`src/rtl/jtag_mem_bridge.sv`:
```
// JTAG-to-memory bridge: four scan DRs (BYPASS/REG/ADDR/DATA), a small register
// file, and a one-outstanding-request memory master driven by DR updates.
module jtag_mem_bridge #(
    parameter int unsigned ADDR_W   = 16,
    parameter int unsigned DATA_W   = 8,
    parameter int unsigned NUM_REGS = 16
) (
    input  logic                         tck,
    input  logic                         aclr,
    input  logic                         tdi,
    input  logic [1:0]                   ir_in,
    input  logic                         v_sdr,
    input  logic                         v_cdr,
    input  logic                         v_udr,
    output logic                         tdo,
    output logic                         mem_req,
    output logic                         mem_we,
    output logic [ADDR_W-1:0]            mem_addr,
    output logic [DATA_W-1:0]            mem_wdata,
    input  logic [DATA_W-1:0]            mem_rdata,
    input  logic                         mem_ack,
    output logic [NUM_REGS*DATA_W-1:0]   reg_q
);

    localparam int unsigned IDX_W  = $clog2(NUM_REGS);
    localparam int unsigned REG_W  = 1 + IDX_W + DATA_W;
    localparam int unsigned ADR_W  = 2 + ADDR_W;
    localparam logic [1:0]  IR_BYPASS = 2'b00;
    localparam logic [1:0]  IR_REG    = 2'b01;
    localparam logic [1:0]  IR_ADDR   = 2'b10;
    localparam logic [1:0]  IR_DATA   = 2'b11;

    typedef enum logic {IDLE, REQ} state_t;

    state_t                             state_q, state_d;
    logic                               bypass_dr;
    logic [REG_W-1:0]                   reg_dr;
    logic [ADR_W-1:0]                   addr_dr;
    logic [DATA_W-1:0]                  data_dr;
    logic [NUM_REGS-1:0][DATA_W-1:0]    regfile;
    logic [ADDR_W-1:0]                  ptr_q;
    logic                               inc_en_q;
    logic                               rd_mode_q;
    logic                               ovf_q;
    logic [DATA_W-1:0]                  rd_buf_q;

    logic                               shift_c, capture_c, update_c;
    logic                               busy, launch_req;
    logic                               launch, drop, ack_c, launch_we;
    logic [ADDR_W-1:0]                  launch_addr;
    logic                               reg_wr;
    logic [IDX_W-1:0]                   reg_idx;
    logic [DATA_W-1:0]                  reg_val;
    logic                               adr_inc, adr_rd;
    logic [ADDR_W-1:0]                  adr_addr;

    // Shift beats capture, capture beats update
    assign shift_c   = v_sdr;
    assign capture_c = v_cdr & ~v_sdr;
    assign update_c  = v_udr & ~v_sdr & ~v_cdr;

    assign reg_wr   = reg_dr[REG_W-1];
    assign reg_idx  = reg_dr[DATA_W +: IDX_W];
    assign reg_val  = reg_dr[DATA_W-1:0];
    assign adr_inc  = addr_dr[ADR_W-1];
    assign adr_rd   = addr_dr[ADDR_W];
    assign adr_addr = addr_dr[ADDR_W-1:0];

    assign busy       = (state_q == REQ);
    assign launch_req = update_c & ((ir_in == IR_DATA) | ((ir_in == IR_ADDR) & adr_rd));
    assign reg_q      = regfile;

    always_comb begin
        tdo = 1'b0;
        case (ir_in)
            IR_BYPASS: tdo = bypass_dr;
            IR_REG:    tdo = reg_dr[0];
            IR_ADDR:   tdo = addr_dr[0];
            IR_DATA:   tdo = data_dr[0];
        endcase
    end

    always_ff @(posedge tck or posedge aclr) begin
        if (aclr) state_q <= IDLE;
        else      state_q <= state_d;
    end

    // Launch/drop/complete decisions; a launch on the ack edge still counts as busy
    always_comb begin
        state_d     = state_q;
        launch      = 1'b0;
        drop        = 1'b0;
        ack_c       = 1'b0;
        launch_we   = 1'b0;
        launch_addr = ptr_q;
        case (state_q)
            IDLE: begin
                if (launch_req) begin
                    launch      = 1'b1;
                    state_d     = REQ;
                    launch_we   = (ir_in == IR_DATA) & ~rd_mode_q;
                    launch_addr = (ir_in == IR_ADDR) ? adr_addr : ptr_q;
                end
            end
            REQ: begin
                drop = launch_req;
                if (mem_ack) begin
                    ack_c   = 1'b1;
                    state_d = IDLE;
                end
            end
        endcase
    end

    always_ff @(posedge tck or posedge aclr) begin
        if (aclr) begin
            bypass_dr <= 1'b0;
            reg_dr    <= '0;
            addr_dr   <= '0;
            data_dr   <= '0;
        end else begin
            case (ir_in)
                IR_BYPASS: begin
                    if (shift_c)        bypass_dr <= tdi;
                    else if (capture_c) bypass_dr <= 1'b0;
                end
                IR_REG: begin
                    if (shift_c) reg_dr <= {tdi, reg_dr[REG_W-1:1]};
                    else if (capture_c)
                        reg_dr[DATA_W-1:0] <= (reg_idx == '0) ? DATA_W'({ovf_q, busy})
                                                              : regfile[reg_idx];
                end
                IR_ADDR: begin
                    if (shift_c) addr_dr <= {tdi, addr_dr[ADR_W-1:1]};
                end
                IR_DATA: begin
                    if (shift_c)        data_dr <= {tdi, data_dr[DATA_W-1:1]};
                    else if (capture_c) data_dr <= rd_buf_q;
                end
            endcase
        end
    end

    always_ff @(posedge tck or posedge aclr) begin
        if (aclr) begin
            regfile   <= '0;
            ptr_q     <= '0;
            inc_en_q  <= 1'b0;
            rd_mode_q <= 1'b0;
            ovf_q     <= 1'b0;
            rd_buf_q  <= '0;
        end else begin
            if (update_c && ir_in == IR_REG && reg_wr) begin
                if (reg_idx != '0)   regfile[reg_idx] <= reg_val;
                else if (reg_val[1]) ovf_q <= 1'b0;
            end
            if (drop) ovf_q <= 1'b1;
            if (update_c && ir_in == IR_ADDR && !busy) begin
                ptr_q     <= adr_addr;
                inc_en_q  <= adr_inc;
                rd_mode_q <= adr_rd;
            end
            if (ack_c) begin
                if (inc_en_q) ptr_q <= ptr_q + ADDR_W'(1);
                if (!mem_we)  rd_buf_q <= mem_rdata;
            end
        end
    end

    // Request outputs are frozen from launch until the ack edge
    always_ff @(posedge tck or posedge aclr) begin
        if (aclr) begin
            mem_req   <= 1'b0;
            mem_we    <= 1'b0;
            mem_addr  <= '0;
            mem_wdata <= '0;
        end else if (launch) begin
            mem_req  <= 1'b1;
            mem_we   <= launch_we;
            mem_addr <= launch_addr;
            if (launch_we) mem_wdata <= data_dr;
        end else if (ack_c) begin
            mem_req <= 1'b0;
        end
    end

endmodule

```
`config.mk`:
```
export PLATFORM = asap7
export DESIGN_NAME = jtag_mem_bridge
export DESIGN_NICKNAME = d
export VERILOG_FILES = /design/src/rtl/jtag_mem_bridge.sv
export SDC_FILE = /design/constraint.sdc
export NUM_CORES = 1
export LEC_CHECK = 0
export ABC_AREA = 1
export BUFFER_PORTS_ARGS = -buffer_cell BUFx2_ASAP7_75t_R
export CAP_MARGIN = 20
export CORE_UTILIZATION = 25
export CORNER = TC
export DETAILED_ROUTE_END_ITERATION = 10
export GPL_TIMING_DRIVEN = 1
export MAX_ROUTING_LAYER = M5
export PLACE_DENSITY = 0.47
export SLEW_MARGIN = 25
export SYNTH_ARGS = -nofsm -noshare
export SYNTH_HDL_FRONTEND = slang
export SYNTH_SLANG_ARGS = --single-unit
```
`constraint.sdc`:
```
# times in ps, capacitances in fF
create_clock -name tck -period 1650 [get_ports tck]
set_clock_uncertainty 15 [all_clocks]
set_input_delay 165 -clock tck [delete_from_list [all_inputs] [get_ports tck]]
set_output_delay 165 -clock tck [all_outputs]
set_load 2 [all_outputs]
```
==> results of run 1 <==
## synth_stat cells (2+ instances only)
library cell	instances	share of area, %
AND2x2	12	0.61
AND3x1	13	0.66
AND4x1	43	2.6
AO21x1	132	6.7
AO221x1	3	0.26
AO22x1	21	1.6
AOI211x1	8	0.82
AOI21x1	21	1.4
AOI22x1	42	3.6
BUFx12f	6	0.92
BUFx2	61	2.6
BUFx3	12	0.61
BUFx4f	3	0.20
BUFx6f	6	0.51
DFFASRHQNx1	214	47
INVx1	211	5.4
INVx2	5	0.17
NAND2x1	114	5.8
NAND2x2	10	0.85
NAND3x1	3	0.28
NOR2x1	112	5.7
NOR3x1	2	0.19
OA21x2	25	1.5
OAI21x1	108	7.4
OAI22x1	7	0.60
OR3x1	17	0.87
XOR2x2	3	0.28
## where the power goes
part / leakage [nW] / internal [mW] / total, mW / switching, mW
Combinational: 101 / 0.0563 / 0.147 / 0.0908
Sequential: 34.6 / 0.158 / 0.190 / 0.0314
Clock: 7.61 / 0.0609 / 0.118 / 0.0567
## final cells by class
type,instances,area (um2)
Clock inverter,3,0.2624
Tap cell,241,7.028
Inverter,218,9.725
Fill cell,3253,478.4
Tie cell,222,9.710
Timing Repair Buffer,177,14.27
Multi-Input combinational cell,701,72.11
Sequential cell,214,81.12
Clock buffer,19,4.768
## per-stage QoR
stage	hold WS, ps	worst slack (ps)	utilization, %	power, mW	instance area [um2]
floorplan	39.42	882.3	-	0.3077	180.9
global placement	41.31	1083	28.38	0.3396	192.3
detailed placement	41.95	1073	28.54	0.3408	193.3
CTS	41.62	1071	29.28	0.4586	198.4
global route	42.90	1038	29.38	0.4731	199.0
finish	41.01	1068	29.38	0.4545	199.0
## routing by layer
layer | share of wire [%] | routed length (um)
M7 | 0 | 0
M6 | 0 | 0
M5 | 2.7 | 121
M4 | 6.4 | 288
M3 | 49 | 2233
M2 | 42 | 1890
## registers in the layout, indices dropped and copies added, names as in the netlist, 8 cells and up
signal     cells
data_dr        8
addr_dr       18
reg_q        120
rd_buf_q       8
mem_addr      16
reg_dr        13
mem_wdata      8
ptr_q         16
## worst paths after layout
path                                     startpoint                        to  depth (start not counted)
min                        mem_wdata[3]$_DFFE_PP0P_  mem_wdata[3]$_DFFE_PP0P_                          1
max reg2reg                   reg_dr[8]$_DFFE_PP0P_     reg_q[53]$_DFFE_PP0P_                          7
max                           reg_dr[8]$_DFFE_PP0P_     reg_q[53]$_DFFE_PP0P_                          7
max in group asynchronous                      aclr    addr_dr[5]$_DFFE_PP0P_                          6
min in group asynchronous                      aclr  mem_addr[10]$_DFFE_PP0P_                          2
min reg2reg                mem_wdata[3]$_DFFE_PP0P_  mem_wdata[3]$_DFFE_PP0P_                          1
## logic make-up after synthesis
family	count (synthesis)	synth area share (%)
buffers and inverters	306	10.49
other	2	0.05107
AOI/OAI and AO/OA	368	23.93
and+or+nand+nor	329	17.79
DFF	214	47.36
xor gates and xnor gates	4	0.3745
## critical path: cells and delay by family (launching register included)
kind / cells / cell delay [ps]
AO/OA/AOI/OAI: 1 / 16
AND/OR/NAND/NOR: 3 / 154
flip-flops: 1 / 144
buffers and inverters: 3 / 228
==> reports/metrics.cfg, run 1 <==
[timing]
fin_crit_ps=582.0
tightestPinTransition_ps=218.2
final.period_utilization_pct=35.27
fin_setup_tns_ps=0
rsz0062_at_grt=false
slew_viol_final=0
hold_viol_final=0
setup_viol=0
max_slew_margin_pct=31.80
fmax_mhz=1718

[placement]
io_buffers=163
hpwlAfterDp_mm=3.329
gp_congestion=0.5921
placed_cells=1771

[detailed_routing]
vias=11790
drt_iter0_markers=168
totalWireLength_mm=4.534
drtAntennaViolNets=0
wl_per_cell_um=2.526
drtPass1Iterations=4
drc=0
vias_per_cell=6.565

[synthesis]
ys.warnings.count=1
ys.flop_type=DFFASRHQNx1
avgSynthCellArea_um2=0.1401
syn_area_um2=171.3
synthCells=1223
async_reset_ff_share_pct=100.0
synth-seq-area-share_pct=47.36
yosysUniqueCellTypes=36
ys_seq_elements=214

[clock_network]
cts_setup_buffers=0
clk_latency_ps=83
path_clk_slew_ps=17
cts_tree=done
ctsHoldBuffers=0
cts_max_path_buffers=3
cts_resized=0
cts-root-buf=BUFx8
h-tree-depth=1
cts.sinks=214
cts_buffers=15

[floorplan]
fp.coreArea_um2=677.4
dieArea_um2=793.9
die_h_um=28.18
fp.dieW_um=28.18
initial_core_util_pct=25.29
placementRows=96
ios=172

[critical_path]
r2r_setup_slack_ps=1068
crit_chain=INVx1, NOR2x1, BUFx3, INVx1, OR3x1, NAND2x1, OAI21x1
crit_top_cell=INVx1
end_kind=flip-flop
crit_path_max_incr_delay_ps=144
worstPathMaxFanout=42
cpMaxStageDelayCell=DFFASRHQNx1
critPathRequiredTime_ps=1708
startpoint_type=flip-flop
crit_arrival_ps=640
worstSetupPathType=reg -> reg

[flow_run]
cap_viol_max_count=0

[global_route]
grt-busiest-layer=M2
grt_overflow=0
track_usage_pct=8.773
grt_pass1_wl_mm=6.684
use_m3_pct=13.88
m4_usage_pct=1.568
use_m2_pct=16.21
grt_max_degree=71
grt_pass1_vias=10710

[power_and_ir_drop]
ir_drop_v=0.0008036
p_leak_nw=143.5
power.density_mw_per_mm2=2284

[hold_path]
holdCritPathClass=reg -> reg

[finish]
area_delta_synth_final_pct=16.17
final_cells=1795
fin_nets=1566
layout-drive-gt1-share_pct=16.86
final_cell_mix=DFFASRHQNx1 (214), TIEHIx1 (214), INVx1 (210)
insertedDiodeCount=0

[outcome]
outcome=finished clean

Note: power is estimated with default switching activity, not from simulation.
==> run 2, diff against run 1 <==
Settings changed: PLACE_DENSITY 0.47 to 0.48.
Clock period 1650 ps to 530 ps, I/O delays scaled along.
==> run 2 against run 1 <==
  * Global-route usage about the same
  * Cell area increased by 1.3%
  * Sequential share of layout area down 0.53 points
  * Setup slack worse by 990 ps
  * Combinational power grew to 3.2 times the previous value
  * Non-clock buffer count increased by 29
  * Wire length shrank 1.1%
  * Via count rose by 2.4%
  * Sequential cell count unchanged
  * First-iteration DRC count grew 38%
  * Register-to-register slack got worse by 970 ps
  * Final cell count grew 1.8%
  * Largest power group unchanged
==> reports/metrics.cfg, run 2 (synthesized netlist as in run 1, its figures left out) <==
[outcome]
outcome=finished clean

[critical_path]
worstSetupPathType=reg -> out
critPathRequiredTime_ps=462
startpoint_type=flip-flop
end_kind=output port
worst_r2r_endpoint=reg_q[69]$_DFFE_PP0P_
crit_arrival_ps=380
worstPathMaxFanout=10
r2r-start=reg_dr[9]$_DFFE_PP0P_
r2r_setup_slack_ps=101
reg2reg_depth=5

[detailed_routing]
vias_per_cell=6.602
vias=12070
route.m4.wl_um=306
totalWireLength_mm=4.485
drtPass1Iterations=3
wl_per_cell_um=2.454
wl_m2_mm=1.831
drtAntennaViolNets=0
drc=0
drt_iter0_markers=231
m3_length_mm=2.255

[clock_network]
cts.sinks=214
cts_max_path_buffers=3
path_clk_slew_ps=16
cts_tree=done
cts_resized=0
h-tree-depth=1
cts-root-buf=BUFx8
cts_buffers=15
clk_latency_ps=87

[global_route]
grt_pass1_vias=10930
track_usage_pct=8.729
grt_pass1_wl_mm=6.675
grt_overflow=0
grt_max_degree=134

[timing]
fin_crit_ps=447.7
finalHoldWorstSlack_ps=4.610
hold_viol_final=0
max_slew_margin_pct=34.85
setup_viol=0
rsz0062_at_grt=false
fmax_mhz=2233
final.period_utilization_pct=84.48
fin_setup_tns_ps=0
slew_viol_final=0
tightestPinTransition_ps=208.5

[finish]
design_area_um2=201.6
n_fill_cell=3221
fin_nets=1595
insertedDiodeCount=0
final_cells=1828
layout-drive-gt1-share_pct=18.59
area_delta_synth_final_pct=17.70
largest_reg_flops=120
final_cell_mix=DFFASRHQNx1 (214), TIEHIx1 (214), INVx1 (210)

[power_and_ir_drop]
finalPower_mw=1.463
p_leak_nw=146.5
ir_drop_v=0.002450
power.density_mw_per_mm2=7256

[flow_run]
cap_viol_max_count=0

[placement]
placed_cells=1775
hpwlAfterDp_mm=3.286
gp_congestion=0.6117
placed_cell_area_um2=193.2
io_buffers=163

[hold_path]
hold_end=bypass_dr$_DFFE_PP0P_
hp-start=ir_in[0]
hold_path_depth=4
holdCritPathClass=in -> reg

[floorplan]
initial_core_util_pct=25.29
fp.coreArea_um2=677.4
ios=172
dieArea_um2=793.9
fp.dieW_um=28.18
placementRows=96
die_h_um=28.18

==> run 2: cell type report <==
| cell class | instances | area [um2] | share of cell area (%) |
|---|---|---|---|
| Timing Repair Buffer | 206 | 15.79 | 7.832 |
| Sequential cell | 214 | 81.12 | 40.24 |
| Tap cell | 241 | 7.028 | 3.486 |
| Tie cell | 222 | 9.710 | 4.816 |
| Multi-Input combinational cell | 701 | 72.11 | 35.77 |
| Clock inverter | 3 | 0.3062 | 0.1519 |
| Inverter | 218 | 9.754 | 4.838 |
| Clock buffer | 23 | 5.788 | 2.871 |
==> run 2: worst max path at each step <==
stage | start | to | slack (ps) | cells after the start
2_1_floorplan | aclr | addr_dr[0]$_DFFE_PP0P_ | 177 | 1
5_1_grt | reg_dr[0]$_DFFE_PP0P_ | tdo | 63 | 5
3_5_place_dp | reg_dr[9]$_DFFE_PP0P_ | reg_q[69]$_DFFE_PP0P_ | 111 | 5
4_1_cts | reg_dr[0]$_DFFE_PP0P_ | tdo | 77 | 5
6_report | reg_dr[0]$_DFFE_PP0P_ | tdo | 82 | 5
3_3_place_gp | reg_dr[9]$_DFFE_PP0P_ | reg_q[66]$_DFFE_PP0P_ | 117 | 5
==> run 2: report_power, final <==
part	switching, mW	internal, mW
combinational	0.284	0.179
sequential	0.0950	0.493
clock	0.181	0.230
==> run 2: metrics by stage <==
step,setup slack [ps],util [%]
2_1_floorplan,176.5,-
3_3_place_gp,117.1,28.52
3_5_place_dp,111.2,28.52
4_1_cts,77.36,29.70
5_1_grt,63.15,29.76
6_report,82.26,29.76
==> run 2: what timing repair did <==
item | CTS | global route
setup buffers | 0 | 0
hold buffers | 26 | 0
endpoints found under the hold margin | 41 | 0
==> run 2: critical path, stage by stage (launching register included) <==
cell	delay (ps)
DFFASRHQNx1	112
INVx1	65
AO22x1	46
AO21x1	24
AO21x1	23
BUFx2	23
==> run 2: layer usage <==
layer  share of wire [%]  track usage (%)
M2                    41            16.09
M3                    50            14.08
M4                   6.8            1.496
M5                   2.0           0.8235
M6                     0                -
M7                     0                -
==> run 3, diff against run 2 <==
Settings changed: ABC_AREA 1 to 0.
Clock period 530 ps to 400 ps, I/O delays scaled along.
==> run 3 against run 2 <==
  * Wire length grew 7.1%
  * Synthesized area is 1.3% lower
  * Via count up 6.0%
  * Critical endpoint is now reg_q[121]$_DFFE_PP0P_
==> reports/metrics.cfg, run 3 <==
[synthesis]
ys_seq_elements=214
synth-seq-area-share_pct=47.98
syn_area_um2=169.1
ys.flop_type=DFFASRHQNx1
yosysTopAreaCell=DFFASRHQNx1
synth_top_area_share_pct=47.98
synthCells=1232
yosysUniqueCellTypes=33
synth.area.top_cells=DFFASRHQNx1 (48%), NAND2x1 (12%), OA21x2 (10%)
async_reset_ff_share_pct=100.0
avgSynthCellArea_um2=0.1372
yosysMostFrequentCell=NAND2x1
synthTopCellsByCount=NAND2x1 (232), DFFASRHQNx1 (214), INVx1 (205), OA21x2 (171), BUFx2 (74)
ys.warnings.count=1

[global_route]
grt_overflow=0
track_usage_pct=9.260
grt_pass1_vias=11010
grt_max_degree=102
grt_pass1_wl_mm=6.958

[critical_path]
crit_arrival_ps=417
worstSetupPathType=reg -> reg
critPathRequiredTime_ps=452
startpoint_type=flip-flop
worstPathMaxFanout=72
end_kind=flip-flop

[timing]
tightestPinTransition_ps=169.4
fmax_mhz=2735
final.period_utilization_pct=91.42
fin_crit_ps=365.7
slew_viol_final=0
hold_viol_final=0
rsz0062_at_grt=false
timing.final.ws_setup_ps=34.34
max_slew_margin_pct=47.08
fin_setup_tns_ps=0
finalHoldWorstSlack_ps=6.152
setup_viol=0

[clock_network]
cts_tree=done
path_clk_slew_ps=16
cts_buffers=16
cts_max_path_buffers=3
clk_latency_ps=86
cts-root-buf=BUFx8
h-tree-depth=1
ctsHoldBuffers=34
cts_setup_buffers=0
cts.sinks=214
cts_resized=0

[detailed_routing]
totalWireLength_mm=4.804
drtAntennaViolNets=0
wl_per_cell_um=2.591
drtPass1Iterations=4
vias_per_cell=6.901
drt_iter0_markers=407
wl_m2_mm=1.988
m3_length_mm=2.330
top_layer=M5
drc=0
route.m4.wl_um=366
vias=12800

[power_and_ir_drop]
ir_drop_v=0.003798
power.density_mw_per_mm2=10690
p_leak_nw=156.3
finalPower_mw=2.166

[finish]
insertedDiodeCount=0
mostFrequentLayoutCell=NAND2x1
fin_nets=1620
area_delta_synth_final_pct=19.79
largest_reg_flops=120
fin_util_pct=30.08
layout-drive-gt1-share_pct=32.42
final_cell_mix=NAND2x1 (232), DFFASRHQNx1 (214), TIEHIx1 (214)
n_fill_cell=3205

[placement]
io_buffers=163
hpwlAfterDp_mm=3.439
dp_slack_ps=45.33
gp_congestion=0.6178

[floorplan]
initial_core_util_pct=25.11
placementRows=96
ios=172
dieArea_um2=784.3
die_h_um=28.01
fp.coreArea_um2=673.2
fp.dieW_um=28.01

[flow_run]
cap_viol_max_count=0

[hold_path]
holdCritPathClass=in -> async

[outcome]
outcome=finished clean

==> run 3: final timing paths <==
check | from | end | slack [ps] | cells past startpoint
max | reg_dr[9]$_DFFE_PP0P_ | reg_q[121]$_DFFE_PP0P_ | 34 | 4
min | aclr | mem_addr[13]$_DFFE_PP0P_ | 6 | 5
max reg2reg | reg_dr[9]$_DFFE_PP0P_ | reg_q[121]$_DFFE_PP0P_ | 34 | 4
min reg2reg | mem_we$_DFFE_PP0P_ | mem_we$_DFFE_PP0P_ | 42 | 1
max in group asynchronous | aclr | reg_q[83]$_DFFE_PP0P_ | 201 | 7
min in group tck | v_sdr | data_dr[7]$_DFFE_PP0P_ | 9 | 4
==> run 3: metal layers <==
layer	vias to the layer above	global-route usage, %
M1	4545	-
M2	7413	17.63
M3	720	14.23
M4	117	1.589
M5	0	1.219
M6	0	-
M7	-	-
==> run 3: through the flow <==
step | cell area, um2 | std cells
after floorplan | 178.7 | 1452
after CTS | 201.7 | 1852
after global routing | 202.5 | 1854
final | 202.5 | 1854
after detailed placement | 192.8 | 1790
after global placement | 192.8 | 1790
==> run 3: logic make-up after synthesis <==
kind of cell	share of synthesized area (%)
AOI/OAI and AO/OA	22.08
buffers and inverters	10.29
DFF	47.98
other	0.05174
and+or+nand+nor	19.60
==> run 3: cell type report <==
class                   count  area, um2  share of cell area [%]
flip-flops and latches    214      81.12                   40.05
well taps                 241      7.028                   3.470
tie cells                 222      9.710                   4.794
inverters                 206      9.127                   4.506
clock inverters             5     0.6707                  0.3311
clock buffers              23      5.759                   2.843
multi-input cells         709      70.48                   34.80
repair buffers            234      18.65                   9.207
==> run 3: power breakdown <==
group,switching [mW],total (mW),leakage [nW],internal (mW)
Combinational,0.384,0.722,105,0.338
Sequential,0.121,0.885,41.4,0.764
Clock,0.254,0.559,9.42,0.305
Total,0.759,2.17,156,1.41
==> run 3: critical path, stage by stage (launching register included) <==
cell,delay (ps)
DFFASRHQNx1,84
BUFx6f,45
OR5x1,115
NAND2x1,28
OA21x2,26
